**src/rtl/mod_reduct_solinas2_pkg.sv**
```systemverilog
// Elaboration-time helpers for the solinas2 modular reducer.
// Derives the modulus exponent k, the fold count, per-stage widths,
// slice offsets into the flattened data pipeline and the total latency.
package mod_reduct_solinas2_pkg;

  localparam int unsigned MAX_MOD_W = 128;
  localparam int unsigned MAX_FOLD  = 16;
  localparam int unsigned FW_W      = 16;
  localparam int unsigned FI_W      = $clog2(MAX_FOLD + 1);
  localparam int unsigned DIFF_W    = MAX_MOD_W + 1;

  // Entry 0 is the operand width, entry i the width after fold i.
  typedef logic [MAX_FOLD:0][FW_W-1:0] fold_w_t;

  // Returns k such that mod_m = 2^mod_w - 2^k + 1, or 0 when mod_m has no such form.
  function automatic int unsigned get_int_pow(input int unsigned mod_w,
                                              input logic [MAX_MOD_W-1:0] mod_m);
    logic [DIFF_W-1:0] diff;
    int unsigned       k;
    k    = 0;
    diff = (DIFF_W'(1) << mod_w) + DIFF_W'(1) - DIFF_W'(mod_m);
    for (int unsigned i = 1; i + 2 <= mod_w; i++) begin
      if (diff == (DIFF_W'(1) << i)) k = i;
    end
    return k;
  endfunction

  // Width of y = (hi << k) - hi + lo for an input of width wi.
  function automatic int unsigned get_fold_out_w(input int unsigned mod_w, k, wi);
    int unsigned grown;
    grown = wi - mod_w + k;
    return ((grown > mod_w) ? grown : mod_w) + 1;
  endfunction

  function automatic int unsigned get_fold_nb(input int unsigned mod_w, k, op_w);
    int unsigned w;
    int unsigned n;
    w = op_w;
    n = 0;
    while ((w > mod_w + 1) && (n < MAX_FOLD)) begin
      w = get_fold_out_w(mod_w, k, w);
      n++;
    end
    return n;
  endfunction

  function automatic fold_w_t get_fold_w(input int unsigned mod_w, k, op_w);
    fold_w_t     fw;
    int unsigned w;
    fw    = '0;
    w     = op_w;
    fw[0] = FW_W'(w);
    for (int unsigned i = 1; i <= MAX_FOLD; i++) begin
      if (w > mod_w + 1) w = get_fold_out_w(mod_w, k, w);
      fw[FI_W'(i)] = FW_W'(w);
    end
    return fw;
  endfunction

  // Bit offset of stage idx inside the flattened data vector.
  function automatic int unsigned get_fold_off(input fold_w_t fw, input int unsigned idx);
    int unsigned off;
    off = 0;
    for (int unsigned i = 0; i < idx; i++) begin
      off += 32'(fw[FI_W'(i)]);
    end
    return off;
  endfunction

  function automatic int unsigned get_lat(input int unsigned in_pipe, nb_fold);
    return in_pipe + nb_fold + 1;
  endfunction

endpackage

```
**src/rtl/common_lib_delay_side.sv**
```systemverilog
// One-cycle delay of an avail qualifier plus sideband.
// Ports: clk, s_rst_n (synchronous, active-low), in_avail/in_side -> out_avail/out_side.
// RST_SIDE[0] resets sideband to 0, RST_SIDE[1] to 1, neither leaves it unreset.
module common_lib_delay_side #(
  parameter int unsigned SIDE_W   = 1,
  parameter logic [1:0]  RST_SIDE = 2'b00
) (
  input  logic              clk,
  input  logic              s_rst_n,
  input  logic              in_avail,
  input  logic [SIDE_W-1:0] in_side,
  output logic              out_avail,
  output logic [SIDE_W-1:0] out_side
);

  always_ff @(posedge clk) begin
    if (!s_rst_n) out_avail <= 1'b0;
    else          out_avail <= in_avail;
  end

  generate
    if (RST_SIDE[0]) begin : g_side_rst0
      always_ff @(posedge clk) begin
        if (!s_rst_n) out_side <= '0;
        else          out_side <= in_side;
      end
    end else if (RST_SIDE[1]) begin : g_side_rst1
      always_ff @(posedge clk) begin
        if (!s_rst_n) out_side <= '1;
        else          out_side <= in_side;
      end
    end else begin : g_side_norst
      always_ff @(posedge clk) out_side <= in_side;
    end
  endgenerate

endmodule

```
**src/rtl/mod_reduct_solinas2_fold.sv**
```systemverilog
// One registered fold step using 2^MOD_W == 2^K - 1 (mod p).
// Ports: clk; x (IN_W) input; y (OUT_W) = (x_hi << K) - x_hi + x_lo, registered.
module mod_reduct_solinas2_fold
  import mod_reduct_solinas2_pkg::*;
#(
  parameter int unsigned MOD_W = 64,
  parameter int unsigned K     = 32,
  parameter int unsigned IN_W  = 128,
  parameter int unsigned OUT_W = 97
) (
  input  logic             clk,
  input  logic [IN_W-1:0]  x,
  output logic [OUT_W-1:0] y
);

  localparam int unsigned HI_W = IN_W - MOD_W;

  logic [HI_W-1:0]  hi;
  logic [MOD_W-1:0] lo;
  logic [OUT_W-1:0] hi_ext;
  logic [OUT_W-1:0] lo_ext;
  logic [OUT_W-1:0] y_c;

  assign hi     = x[IN_W-1:MOD_W];
  assign lo     = x[MOD_W-1:0];
  assign hi_ext = OUT_W'(hi);
  assign lo_ext = OUT_W'(lo);

  // (hi << K) >= hi, so the subtraction never wraps.
  assign y_c = (hi_ext << K) - hi_ext + lo_ext;

  always_ff @(posedge clk) y <= y_c;

endmodule

```
**src/rtl/mod_reduct_solinas2.sv**
```systemverilog
// Pipelined reduction of a wide operand modulo p = 2^MOD_W - 2^k + 1.
// Ports: clk, s_rst (sync, active-high); a/in_avail/in_side operand input;
// z/out_avail/out_side canonical residue in [0, p) after LAT cycles.
module mod_reduct_solinas2
  import mod_reduct_solinas2_pkg::*;
#(
  parameter int unsigned      MOD_W    = 64,
  parameter logic [MOD_W-1:0] MOD_M    = MOD_W'(64'hFFFF_FFFF_0000_0001),
  parameter int unsigned      OP_W     = 2 * MOD_W,
  parameter bit               IN_PIPE  = 1'b1,
  parameter int unsigned      SIDE_W   = 0,
  parameter logic [1:0]       RST_SIDE = 2'b00
) (
  input  logic                                 clk,
  input  logic                                 s_rst,
  input  logic [OP_W-1:0]                      a,
  input  logic                                 in_avail,
  input  logic [((SIDE_W > 0) ? SIDE_W : 1)-1:0] in_side,
  output logic [MOD_W-1:0]                     z,
  output logic                                 out_avail,
  output logic [((SIDE_W > 0) ? SIDE_W : 1)-1:0] out_side
);

  localparam int unsigned K       = get_int_pow(MOD_W, MAX_MOD_W'(MOD_M));
  localparam int unsigned NB_FOLD = get_fold_nb(MOD_W, K, OP_W);
  localparam fold_w_t     FOLD_W  = get_fold_w(MOD_W, K, OP_W);
  localparam int unsigned LAT     = get_lat(32'(IN_PIPE), NB_FOLD);
  localparam int unsigned SW      = (SIDE_W > 0) ? SIDE_W : 1;
  localparam int unsigned DAT_W   = get_fold_off(FOLD_W, NB_FOLD + 1);
  localparam int unsigned C_OFF   = get_fold_off(FOLD_W, NB_FOLD);
  localparam int unsigned C_W     = 32'(FOLD_W[FI_W'(NB_FOLD)]);
  localparam int unsigned XC_W    = MOD_W + 2;

  // Reject parameter sets the datapath cannot handle.
  generate
    if ((MOD_W < 3) || (MOD_W > MAX_MOD_W)) begin : g_bad_w
      $fatal(1, "mod_reduct_solinas2: MOD_W=%0d out of range", MOD_W);
    end
    if (K == 0) begin : g_bad_mod
      $fatal(1, "mod_reduct_solinas2: MOD_M=%0h is not 2^MOD_W - 2^k + 1", MOD_M);
    end
    if (OP_W < MOD_W + 1) begin : g_bad_op
      $fatal(1, "mod_reduct_solinas2: OP_W=%0d must be at least MOD_W+1", OP_W);
    end
    if (NB_FOLD >= MAX_FOLD) begin : g_bad_fold
      $fatal(1, "mod_reduct_solinas2: too many fold stages");
    end
  endgenerate

  // All stage data, flattened; stage i lives at get_fold_off(FOLD_W, i).
  logic [DAT_W-1:0] dat;

  // Optional input register.
  generate
    if (IN_PIPE) begin : g_in_pipe
      logic [OP_W-1:0] a_q;
      always_ff @(posedge clk) a_q <= a;
      assign dat[OP_W-1:0] = a_q;
    end else begin : g_in_comb
      assign dat[OP_W-1:0] = a;
    end
  endgenerate

  // Fold chain: each step shrinks the width until it fits in MOD_W+1 bits.
  generate
    for (genvar i = 0; i < NB_FOLD; i++) begin : g_fold
      localparam int unsigned IW   = 32'(FOLD_W[FI_W'(i)]);
      localparam int unsigned OW   = 32'(FOLD_W[FI_W'(i + 1)]);
      localparam int unsigned IOFF = get_fold_off(FOLD_W, i);
      localparam int unsigned OOFF = get_fold_off(FOLD_W, i + 1);
      logic [OW-1:0] y;
      mod_reduct_solinas2_fold #(
        .MOD_W(MOD_W),
        .K    (K),
        .IN_W (IW),
        .OUT_W(OW)
      ) u_fold (
        .clk(clk),
        .x  (dat[IOFF +: IW]),
        .y  (y)
      );
      assign dat[OOFF +: OW] = y;
    end
  endgenerate

  // Correction: x < 2^(MOD_W+1) < 3p, so one of x, x-p, x-2p is canonical.
  localparam logic [XC_W-1:0] P1 = XC_W'(MOD_M);
  localparam logic [XC_W-1:0] P2 = XC_W'(MOD_M) << 1;

  logic [XC_W-1:0] xc;
  logic [XC_W-1:0] d1;
  logic [XC_W-1:0] d2;

  assign xc = XC_W'(dat[C_OFF +: C_W]);
  assign d1 = xc - P1;
  assign d2 = xc - P2;

  always_ff @(posedge clk) begin
    if (!d2[XC_W-1])      z <= MOD_W'(d2);
    else if (!d1[XC_W-1]) z <= MOD_W'(d1);
    else                  z <= MOD_W'(xc);
  end

  // Avail/sideband pipeline, one delay per data stage.
  logic [LAT:0]         av;
  logic [LAT:0][SW-1:0] sd;

  assign av[0] = in_avail;
  assign sd[0] = in_side;

  generate
    for (genvar j = 0; j < LAT; j++) begin : g_dly
      common_lib_delay_side #(
        .SIDE_W  (SW),
        .RST_SIDE(RST_SIDE)
      ) u_dly (
        .clk      (clk),
        .s_rst_n  (~s_rst),
        .in_avail (av[j]),
        .in_side  (sd[j]),
        .out_avail(av[j+1]),
        .out_side (sd[j+1])
      );
    end
  endgenerate

  assign out_avail = av[LAT];
  assign out_side  = sd[LAT];

endmodule

```
**config.mk**
```make
export PLATFORM = asap7
export DESIGN_NAME = mod_reduct_solinas2
export DESIGN_NICKNAME = d
export VERILOG_FILES = /design/src/rtl/mod_reduct_solinas2_pkg.sv /design/src/rtl/common_lib_delay_side.sv /design/src/rtl/mod_reduct_solinas2_fold.sv /design/src/rtl/mod_reduct_solinas2.sv
export SDC_FILE = /design/constraint.sdc
export NUM_CORES = 1
export LEC_CHECK = 0
export BUFFER_PORTS_ARGS = -buffer_cell BUFx4_ASAP7_75t_R
export CORE_MARGIN = 1
export CORE_UTILIZATION = 40
export CORNER = BC
export CTS_CLUSTER_SIZE = 25
export DETAILED_ROUTE_END_ITERATION = 8
export GPL_ROUTABILITY_DRIVEN = 0
export GPL_TIMING_DRIVEN = 0
export SYNTH_ARGS = -nofsm -noshare
export SYNTH_HDL_FRONTEND = slang
export SYNTH_SLANG_ARGS = --single-unit
```
**constraint.sdc**
```tcl
# times in ps, capacitances in fF
create_clock -name clk -period 780 [get_ports clk]
set_input_delay 117 -clock clk [delete_from_list [all_inputs] [get_ports clk]]
set_output_delay 117 -clock clk [all_outputs]
set_load 3 [all_outputs]
```
Word-level counts from Yosys, hierarchy flattened --
Cells that the tools add are included.
Cells by class: multiplexer cells 2, add/sub/neg operators 8
Operators by type and width (count):
- $mux W64 | 2
- $add A97 B64 Y97 | 1
- $sub A96 B64 Y97 | 1
- $add A66 B64 Y66 | 1
- $sub A65 B33 Y66 | 1
- $sub A65 B64 Y66 const B | 1
- $sub A65 B65 Y66 const B | 1
- $add A65 B64 Y65 | 1
- $sub A34 B2 Y35 | 1
Storage, ports and cells: input bits 132, output and inout port bits 66, register bits 430, logic and storage cells 25

Depth between registers and ports, before layout --
Gate-level depths: netlist (run 1).
word-level depth 3, depth in mapped cells 19, gate-level depth less buffers 14

Hierarchy --
A second synthesis (run 1) with hierarchy kept.
Unflattened totals: cells, all modules 4130, area, all modules 496.493 um^2
Modules (own cells, without submodules):
- mod_reduct_solinas2_fold at g_fold[0].u_fold | instances 1, area each 178.532 um^2, sequential area each 27.994 um^2, cells an instance 1551
- mod_reduct_solinas2_fold at g_fold[1].u_fold | instances 1, area each 147.229 um^2, sequential area each 19.246 um^2, cells an instance 1292
- mod_reduct_solinas2 | instances 1, area each 97.409 um^2, sequential area each 55.987 um^2, cells an instance 702
- mod_reduct_solinas2_fold at g_fold[2].u_fold | instances 1, area each 69.240 um^2, sequential area each 18.954 um^2, cells an instance 560
- common_lib_delay_side | instances 5, area each 0.816 um^2, sequential area each 0.583 um^2, cells an instance 5

Worst setup path before layout (run 1) --
Ideal clock, no wire load.
kind reg2reg, from register g_fold[1].u_fold.y[64], to register g_fold[2].u_fold.y[60], arrival 504.3 ps, clock period less this slack 519.4 ps, library setup time 15.1 ps, data required time 764.9 ps, setup slack 260.6 ps, buffers on the path 5, stages on the path, launching flop included 20, cell sequence DFFHQNx1 > BUFx2 > BUFx2 > BUFx2 > BUFx2 > OR2x2 > FAx1 > INVx1 > AO21x1 > AND5x1 > OA22x2 > OA22x2 > AO21x1 > OAI22x1 > AOI21x1 > OR3x1 > OR5x1 > BUFx2 > OR5x1 > XOR2x2
Between the ends: cells in the longest elaborated chain, start to end 2
RTL lines:
- start, declared | RTL line mod_reduct_solinas2_fold.sv:13 | output logic [OUT_W-1:0] y
- start signal, assigned | RTL line mod_reduct_solinas2_fold.sv:32 | always_ff @(posedge clk) y <= y_c;
- $sub A34 B2 Y35 | RTL line mod_reduct_solinas2_fold.sv:30 | assign y_c = (hi_ext << K) - hi_ext + lo_ext;
- $add A65 B64 Y65 | RTL line mod_reduct_solinas2_fold.sv:30
- named net g_fold[2].u_fold.y_c[60] | RTL line mod_reduct_solinas2_fold.sv:22 | logic [OUT_W-1:0] y_c;
- end signal, assigned | RTL line mod_reduct_solinas2_fold.sv:32
- end, declared | RTL line mod_reduct_solinas2_fold.sv:13
The timed path passes the listed nets, and every way through them passes these cells. A chain may end at the register's enable or synchronous reset.

Final worst setup path (run 1) --
Ends and elaborated chain as after synthesis.

==> results of run 1 <==
[worst min path at each step]
| stage | from | cells after the start | endpoint |
|---|---|---|---|
| final | g_dly[1].u_dly.out_side$_DFF_P_ | 1 | g_dly[2].u_dly.out_side$_DFF_P_ |
| after global routing | g_dly[3].u_dly.out_side$_DFF_P_ | 1 | g_dly[4].u_dly.out_side$_DFF_P_ |
| after CTS | g_dly[3].u_dly.out_side$_DFF_P_ | 1 | g_dly[4].u_dly.out_side$_DFF_P_ |
| after detailed placement | g_dly[3].u_dly.out_side$_DFF_P_ | 1 | g_dly[4].u_dly.out_side$_DFF_P_ |
| after global placement | g_dly[0].u_dly.out_side$_DFF_P_ | 1 | g_dly[1].u_dly.out_side$_DFF_P_ |
| after floorplan | g_dly[0].u_dly.out_side$_DFF_P_ | 1 | g_dly[1].u_dly.out_side$_DFF_P_ |
[area by class of cell]
type | count | area, µm² | area share, %
multi-input combinational | 2573 | 299 | 61.5
tap | 308 | 8.98 | 1.85
clock inverter | 10 | 1.72 | 0.355
buffer | 130 | 9.56 | 1.97
sequential | 428 | 125 | 25.7
clock buffer | 31 | 8.54 | 1.76
timing repair buffer | 197 | 20.1 | 4.14
inverter | 296 | 12.9 | 2.67
[stage by stage]
stage | total power [mW] | hold slack (ps) | instances
final | 5.43 | 28.6 | 3973
after global routing | 5.61 | 29.4 | 3973
after CTS | 5.45 | 28.7 | 3973
after detailed placement | 4.84 | 28.4 | 3932
after global placement | 4.84 | 28.4 | 3932
after floorplan | 4.33 | 28.2 | 3427
[power by group]
| part | internal (mW) | switching [mW] | total, mW | leakage, nW |
|---|---|---|---|---|
| logic | 1.78 | 1.38 | 3.16 | 259 |
| clock network | 0.320 | 0.301 | 0.622 | 9.43 |
| registers | 1.36 | 0.291 | 1.65 | 64.6 |
[sequential cells by signal, summed over array words and instances, names as in the netlist]
name / cells
z: 64
g_in_pipe.a_q: 128
g_dly.u_dly.out_side: 5
g_dly.u_dly.out_avail: 5
g_fold.u_fold.y: 226
[per-layer routing]
layer  vias to the layer above  track usage, %  part of all wire (%)
M2                       16400            22.5                    39
M3                        1400            21.5                    52
M5                           0            1.45                   2.1
M1                       12100               -                     -
M4                         182            1.58                   6.9
M7                           -               0                     0
M6                           0               0                     0
[cell usage in the layout, fill, tap and decap left out, drive strengths merged, types with 33 or more instances in the layout]
| master | instances |
|---|---|
| OA21 | 174 |
| AND5 | 33 |
| OR4 | 61 |
| AND4 | 83 |
| AO221 | 38 |
| AND3 | 151 |
| DFFHQN | 428 |
| NOR2 | 85 |
| FA | 34 |
| OA211 | 56 |
| BUF | 358 |
| OAI21 | 72 |
| AOI21 | 75 |
| AND2 | 362 |
| NAND2 | 136 |
| MAJ | 99 |
| OR3 | 83 |
| XNOR2 | 365 |
| AO21 | 274 |
| INV | 303 |
| XOR2 | 213 |
[cells by family after synthesis]
kind of cell             count (synthesis)
buffers and inverters                  426
AO/OA/AOI/OAI                          804
XOR/XNOR                               578
adder cells (fa/ha/maj)                133
flip-flops                             428
AND/OR/NAND/NOR                       1058
==> flow_summary_export.csv, run 1 <==
group,metric,value,unit
power_and_ir_drop,powerDensity,11200,nW/µm²
detailed_routing,ant_nets,0,
die,rows,123,
setup_path,r2r-end,"g_fold[2].u_fold.y[60]$_DFF_P_",
synthesis,async_flop_share,0,%
die,core_area,1110,µm²
detailed_routing,vias,30100,
detailed_routing,routed_wl,10500,µm
clock_network,cts.sinks,428,
clock_network,postCtsSetupRepairBufs,0,
detailed_routing,m2Wirelength,4140,µm
power_and_ir_drop,ir_drop,0.00302,V
clock_network,root_buffer,"BUFx8",
synthesis,synth_area_per_cell,0.130,µm²
status,status,"complete, no violations",
setup_path,critPathMaxStageDelay,57,ps
synthesis,synth_compound_area_share,19.9,%
place,portBuffers,197,
sta,drv_slew,0,
sta,setup_tns,0,ps
synthesis,syn_area,446,µm²
place,dpl_cell_area,475,µm²
die,io_pins,198,
clock_network,clk_latency,78,ps
detailed_routing,drc,0,
sta,rsz0062_at_grt,"no",
global_routing,grt_pass1_vias,26800,
setup_path,cp_max_fo,10,
setup_path,cp.arrival,636,ps
synthesis,synth_common_cells,"DFFHQNx1 (428), XNOR2x2 (365), AND2x2 (362)",
synthesis,syn_nets,3593,
synthesis,ys_ff_latch,428,
clock_network,cts_max_level,1,
sta,finalHoldViolations,0,
detailed_routing,wl_per_cell,2.65,µm
clock_network,cts.clk_slew.worst_paths,13,ps
synthesis,synth_xor_area_share,20.8,%
sta,setup_viol,0,
synthesis,yosysWarnings,1,
die,die_area,1250,µm²
setup_path,path_cells,"BUFx2 > BUFx2 > BUFx2 > BUFx2 > OR2x2 > FAx1 > INVx1 > AO21x1 > AND5x1 > OA22x2 > OA22x2 > AO21x1 > OAI22x1 > AOI21x1 > OR3x1 > OR5x1 > BUFx2 > OR5x1 > XOR2x2",
setup_path,path_depth,19,
clock_network,cts_tree,"done",
place,place_ws,209,ps
synthesis,synth-main-ff-cell,"DFFHQNx1",
synthesis,synth-simple-area-share,21.8,%
clock_network,cts_inserted_buffers,24,
synthesis,synth_comb_area_leader,"simple AND/OR/NAND/NOR gates",
global_routing,grt_pass1_wl,15400,µm
clock_network,cts_resized,0,
sta,worst_pin_slew,95.6,ps
sta,fin_ws,211,ps
synthesis,yosysTopAreaCellShare,28.0,%
sta,period_minus_slack,569,ps
synthesis,synth_cell_type_count,40,
setup_path,r2r_cells,19,
sta,fmax,1760,MHz
place,dp_hpwl,9180,µm
setup_path,crit_path_start_kind,"flop",
die,die_w,35.4,µm
sta,relSlewSlack,70.1,%
die,die_h,35.4,µm
setup_path,cp_slowest_cell,"DFFHQNx1",
layout,fill_cells,5470,
detailed_routing,wl_m4,732,µm
layout,drive_gt1_share,46.4,%
detailed_routing,drtPass1Iterations,5,
setup_path,endpoint,"g_fold[2].u_fold.y[60]$_DFF_P_",
detailed_routing,first_iter_violations,750,
global_routing,grt_max_degree,26,
setup_path,crit_path_start,"g_fold[1].u_fold.y[64]$_DFF_P_",
hold_path,hold_path_class,"reg -> reg",
layout,n_antenna_cell,0,
setup_path,path_common_cell,"BUFx2",
detailed_routing,wl_m3,5430,µm
detailed_routing,vias_per_cell,7.59,
setup_path,r2r-start,"g_fold[1].u_fold.y[64]$_DFF_P_",
layout,nets,3816,
sta,fin_skew,9.49,ps
setup_path,cp-end-kind,"flop",
clock_network,cts.path.max_buffers,3,
setup_path,cp_num_buf_inv,6,
synthesis,syn-instance-count,3427,
clock_network,cts_hold_buf,0,
synthesis,yosysMostFrequentCell,"DFFHQNx1",
power_and_ir_drop,leakage,333,nW
setup_path,path_delay_family,"buffers and inverters",
layout,area_growth,8.83,%
synthesis,yosysTopAreaCell,"DFFHQNx1",
layout,final_area,485,µm²
synthesis,seq_area_frac_synth,28.0,%
layout,fin_util,43.8,%
die,start_util,40.3,%
synthesis,synthTopCellsByArea,"DFFHQNx1 (28%), XNOR2x2 (13%), XOR2x2 (7.7%)",
setup_path,worstPathRequired,847,ps
setup_path,crit_type,"reg -> reg",
synthesis,synth_fa_ha_area_share,4.47,%
global_routing,grt_util_all_layers,9.79,%
run,max_cap_violations,0,
setup_path,rrSetupSlack,211,ps
global_routing,grt_overflow,0,
sta,period_share,72.9,%
Power figures use the tool's default switching activity.
==> inputs of run 2 (changes only) <==
==> constraint.sdc (replaced) <==
# times in ps, capacitances in fF
create_clock -name clk -period 500 [get_ports clk]
set_input_delay 75 -clock clk [delete_from_list [all_inputs] [get_ports clk]]
set_output_delay 75 -clock clk [all_outputs]
set_load 3 [all_outputs]
==> flow_summary_export.csv, run 2 (synthesis results as in run 1) <==
group,metric,value,unit
setup_path,worstPathRequired,566,ps
layout,most-common-layout-cells,"DFFHQNx1 (427), XNOR2x2 (365), AND2x2 (362)",
die,die_h,35.4,µm
sta,relSlewSlack,68.7,%
clock_network,cts_tree,"done",
global_routing,grt_busiest_layer,"M2",
global_routing,grt_max_degree,26,
layout,area_growth,11.7,%
global_routing,grt_util_all_layers,9.88,%
detailed_routing,wl_m4,714,µm
detailed_routing,wl_per_cell,2.57,µm
detailed_routing,wl_m3,5520,µm
layout,drive_gt1_share,48.8,%
sta,drv_slew,0,
layout,multi_input_area,299,µm²
global_routing,gr-usage-m3,21.8,%
global_routing,grt_pass1_wl,15600,µm
clock_network,cts_inserted_buffers,24,
place,dp_hpwl,9200,µm
detailed_routing,drtPass1Iterations,4,
detailed_routing,vias,31000,
sta,setup_tns,0,ps
detailed_routing,ant_nets,0,
sta,finalHoldViolations,0,
place,portBuffers,197,
setup_path,cp_max_fo,19,
setup_path,path_cells,"BUFx4f > BUFx6f > BUFx4f > OR2x2 > FAx1 > INVx1 > AO21x2 > AND5x1 > OA22x2 > OA22x2 > AO21x1 > OAI22x1 > AOI21x1 > OR3x1 > OR5x1 > BUFx2 > OR5x1 > XOR2x2",
detailed_routing,first_iter_violations,724,
layout,fill_cells,5499,
sta,fin_skew,11.1,ps
setup_path,cp.arrival,551,ps
sta,fin_ws,15.0,ps
setup_path,crit_path_start_kind,"flop",
sta,setup_viol,0,
status,status,"complete, no violations",
setup_path,r2r-end,"g_fold[2].u_fold.y[60]$_DFF_P_",
setup_path,cp-end-kind,"flop",
die,core_area,1110,µm²
layout,n_antenna_cell,0,
setup_path,rrSetupSlack,15,ps
hold_path,min_from,"s_rst",
setup_path,r2r_cells,18,
layout,fin_util,45.0,%
sta,worst_pin_slew,100,ps
die,rows,123,
sta,fmax,2060,MHz
hold_path,holdPathStages,2,
clock_network,root_buffer,"BUFx8",
die,die_w,35.4,µm
layout,top_register,"g_fold.u_fold.y",
layout,seqCellArea,125,µm²
hold_path,hold_path_class,"in -> reg",
power_and_ir_drop,ir_drop,0.00586,V
die,start_util,40.3,%
setup_path,cp_slowest_cell,"DFFHQNx2",
layout,final_common_cell,"DFFHQNx1",
global_routing,gr-usage-m4,1.50,%
layout,largest_reg_flops,226,
sta,period_share,97.0,%
clock_network,clk_latency,79,ps
global_routing,grt_overflow,0,
die,die_area,1250,µm²
run,max_cap_violations,0,
layout,top_regs,"g_fold.u_fold.y (226), g_in_pipe.a_q (128), z (64)",
clock_network,cts.path.max_buffers,3,
clock_network,cts.sinks,428,
detailed_routing,drc,0,
clock_network,cts.clk_slew.worst_paths,15,ps
detailed_routing,routed_wl,10700,µm
power_and_ir_drop,powerDensity,17100,nW/µm²
sta,rsz0062_at_grt,"no",
power_and_ir_drop,leakage,342,nW
layout,nets,3983,
setup_path,r2r-start,"g_fold[1].u_fold.y[64]$_DFF_P_",
global_routing,m2_usage,22.5,%
place,place_ws,-43.8,ps
sta,period_minus_slack,485,ps
die,io_pins,198,
sta,holdWs,9.58,ps
detailed_routing,vias_per_cell,7.49,
detailed_routing,m2Wirelength,4170,µm
global_routing,grt_pass1_vias,27600,
power_and_ir_drop,finalPower,8.54,mW
clock_network,cts_max_level,1,
setup_path,critPathMaxStageDelay,46,ps
setup_path,crit_type,"reg -> reg",
hold_path,hold_path_end,"g_dly[3].u_dly.out_avail$_SDFF_PP0_",
## run 2: cell count changes in the layout (fill, tap and decap cells not counted), sizes merged
cell  before  now
BUF      358  526
INV      303  304
## run 2: report_power, final
group	internal, mW	switching (mW)	leakage (nW)
clock	0.528	0.479	10.1
sequential	2.12	0.452	64.6
combinational	2.80	2.15	267
total	5.45	3.09	342
## run 2: what timing repair did
item                                   in CTS  in global routing
setup buffers                               1                  1
setup endpoints to repair                   6                  2
resized for setup                           2                  2
endpoints found under the hold margin     129                  0
hold buffers                              166                  0
pin swaps                                   0                  1
## run 2: how the worst max path moves through the flow
stage,from,endpoint,slack [ps]
floorplan,g_fold[1].u_fold.y[64]$_DFF_P_,g_fold[2].u_fold.y[60]$_DFF_P_,2
global placement,g_fold[1].u_fold.y[64]$_DFF_P_,g_fold[2].u_fold.y[60]$_DFF_P_,-43
detailed placement,g_fold[1].u_fold.y[64]$_DFF_P_,g_fold[2].u_fold.y[60]$_DFF_P_,-44
CTS,g_fold[1].u_fold.y[64]$_DFF_P_,g_fold[2].u_fold.y[60]$_DFF_P_,0.6
global route,g_fold[1].u_fold.y[64]$_DFF_P_,g_fold[2].u_fold.y[60]$_DFF_P_,3
finish,g_fold[1].u_fold.y[64]$_DFF_P_,g_fold[2].u_fold.y[60]$_DFF_P_,15
## run 2: final cells by class
class / instances / area share (%)
Multi-Input combinational cell: 2573 / 59.9
Sequential cell: 428 / 25.1
Timing Repair Buffer: 365 / 6.50
Inverter: 296 / 2.60
Buffer: 129 / 1.94
Tap cell: 308 / 1.80
Clock buffer: 32 / 1.79
Clock inverter: 11 / 0.383
## run 2: critical path, delay by kind of cell, from the launching register on
kind	cells	cell delay [ps]
xor+xnor	1	27
flops	1	46
compound gates	6	126
fa+ha+maj	1	21
simple gates	5	144
buf+inv	5	101
## run 2: per-layer routing
metal / up-vias / part of all wire (%)
M7: - / 0
M1: 12500 / -
M6: 2 / 0
M5: 2 / 2.5
M3: 1407 / 52
M4: 154 / 6.7
M2: 17000 / 39
## run 2: stage by stage
step	cell area, µm²	cells
finish	498	4142
global route	498	4142
floorplan	446	3427
global placement	475	3932
detailed placement	475	3932
CTS	498	4141
==> inputs of run 3 (changes only) <==
--- a/config.mk
+++ b/config.mk
@@ -11,8 +11,8 @@
 export CORNER = BC
 export CTS_CLUSTER_SIZE = 25
 export DETAILED_ROUTE_END_ITERATION = 8
-export GPL_ROUTABILITY_DRIVEN = 0
 export GPL_TIMING_DRIVEN = 0
+export REMOVE_ABC_BUFFERS = 1
 export SYNTH_ARGS = -nofsm -noshare
 export SYNTH_HDL_FRONTEND = slang
 export SYNTH_SLANG_ARGS = --single-unit
==> flow_summary_export.csv, run 3 (synthesis results as in run 1) <==
group,metric,value,unit
status,status,"complete, no violations",
die,io_pins,198,
global_routing,gr-usage-m4,1.40,%
setup_path,cp-end-kind,"flop",
clock_network,clk_latency,78,ps
die,rows,123,
layout,top_register,"g_fold.u_fold.y",
sta,period_minus_slack,481,ps
place,dpl_cell_area,466,µm²
clock_network,cts_max_level,1,
place,portBuffers,197,
sta,fmax,2080,MHz
sta,rsz0062_at_grt,"no",
global_routing,gr-usage-m3,19.2,%
die,start_util,40.3,%
global_routing,grt_pass1_vias,26700,
clock_network,cts_inserted_buffers,25,
detailed_routing,ant_nets,0,
sta,finalHoldViolations,0,
power_and_ir_drop,leakage,335,nW
hold_path,min_from,"a[8]",
hold_path,hold_path_class,"in -> reg",
power_and_ir_drop,powerDensity,17400,nW/µm²
layout,fill_cells,5457,
setup_path,cp_max_fo,9,
detailed_routing,wl_m3,4880,µm
clock_network,cts.clk_slew.worst_paths,17,ps
detailed_routing,drtPass1Iterations,4,
layout,final_common_cell,"DFFHQNx1",
power_and_ir_drop,finalPower,8.44,mW
clock_network,root_buffer,"BUFx8",
sta,fin_skew,9.96,ps
layout,finalNonFillerCells,3979,
place,numPlacedInstances,3804,
setup_path,r2r-end,"g_fold[0].u_fold.y[93]$_DFF_P_",
die,die_w,35.4,µm
hold_path,hold_path_end,"g_in_pipe.a_q[8]$_DFF_P_",
run,max_cap_violations,0,
power_and_ir_drop,ir_drop,0.00487,V
layout,most-common-layout-cells,"DFFHQNx1 (427), XNOR2x2 (365), AND2x2 (362)",
setup_path,rrSetupSlack,19,ps
hold_path,holdPathStages,2,
layout,nets,3819,
sta,worst_pin_slew,141,ps
sta,setup_viol,0,
die,die_area,1250,µm²
layout,final_area,486,µm²
layout,n_antenna_cell,0,
setup_path,crit_path_start_kind,"flop",
clock_network,cts_tree,"done",
die,die_h,35.4,µm
layout,drive_gt1_share,46.5,%
clock_network,cts.sinks,428,
setup_path,r2r-start,"g_in_pipe.a_q[98]$_DFF_P_",
layout,area_growth,9.10,%
die,core_area,1110,µm²
sta,drv_slew,0,
layout,largest_reg_flops,226,
detailed_routing,first_iter_violations,574,
clock_network,cts.path.max_buffers,3,
global_routing,grt_overflow,0,
global_routing,m2_usage,22.9,%
detailed_routing,vias,30000,
global_routing,grt_pass1_wl,14900,µm
layout,fin_util,44.0,%
place,gp_congestion,0.616,
detailed_routing,wl_per_cell,2.51,µm
sta,period_share,96.1,%
setup_path,r2r_cells,13,
global_routing,grt_util_all_layers,9.27,%
layout,top_regs,"g_fold.u_fold.y (226), g_in_pipe.a_q (128), z (64)",
setup_path,crit_type,"reg -> reg",
detailed_routing,drc,0,
setup_path,cp.arrival,545,ps
detailed_routing,wl_m4,708,µm
sta,holdWs,12.0,ps
detailed_routing,routed_wl,10000,µm
detailed_routing,m2Wirelength,4250,µm
sta,relSlewSlack,55.9,%
setup_path,worstPathRequired,564,ps
detailed_routing,vias_per_cell,7.55,
global_routing,grt_busiest_layer,"M2",
place,dp_hpwl,8410,µm
global_routing,grt_max_degree,26,
run 3: power breakdown:
| part | internal (mW) | total, mW | switching [mW] |
|---|---|---|---|
| Clock | 0.554 | 1.03 | 0.480 |
| Combinational | 2.76 | 4.73 | 1.97 |
| Sequential | 2.12 | 2.68 | 0.557 |
run 3: through the flow:
stage                     worst slack, ps  setup TNS [ps]
after global routing                 10.3               0
final                                19.5               0
after CTS                            6.98               0
after detailed placement            -13.7           -14.3
after global placement               -139           -2506
after floorplan                     -70.9            -704
run 3: worst max-delay path, stage by stage (launching register included):
cell and delay, ps:
DFFHQNx1 66, INVx1 48, FAx1 82, XOR2x2 39, AND2x2 20, AND2x2 20, AND3x1 23, AND2x2 18
AO211x2 19, AO21x1 18, AOI221x1 29, OA21x2 28, OA211x2 25, XNOR2x2 22
run 3: worst max path at each step:
stage	startpoint	endpoint
after floorplan	g_fold[1].u_fold.y[64]$_DFF_P_	g_fold[2].u_fold.y[60]$_DFF_P_
after global placement	g_fold[1].u_fold.y[64]$_DFF_P_	g_fold[2].u_fold.y[60]$_DFF_P_
after detailed placement	g_fold[1].u_fold.y[64]$_DFF_P_	g_fold[2].u_fold.y[60]$_DFF_P_
after CTS	g_fold[1].u_fold.y[64]$_DFF_P_	g_fold[2].u_fold.y[60]$_DFF_P_
after global routing	g_in_pipe.a_q[98]$_DFF_P_	g_fold[0].u_fold.y[93]$_DFF_P_
final	g_in_pipe.a_q[98]$_DFF_P_	g_fold[0].u_fold.y[93]$_DFF_P_
run 3: timing repair:
item,4_1_cts,5_1_grt
endpoints found under the setup margin,1,3
hold endpoints to repair,129,0
hold buffers,129,0
setup buffers,0,1
resized for setup,1,0
run 3: layout make-up:
| class | instances | area [µm²] | area share (%) |
|---|---|---|---|
| Multi-Input combinational cell | 2573 | 299 | 61.4 |
| Sequential cell | 428 | 125 | 25.7 |
| Timing Repair Buffer | 329 | 30.1 | 6.19 |
| Inverter | 296 | 12.9 | 2.66 |
| Clock buffer | 32 | 9.39 | 1.93 |
| Tap cell | 308 | 8.98 | 1.85 |
| Clock inverter | 13 | 1.65 | 0.339 |
run 3: routing by layer:
layer | part of all wire, % | up-vias
M6 | 0 | 0
M1 | - | 12100
M7 | 0 | -
M2 | 42 | 16500
M5 | 1.7 | 0
M4 | 7.1 | 138
M3 | 49 | 1257
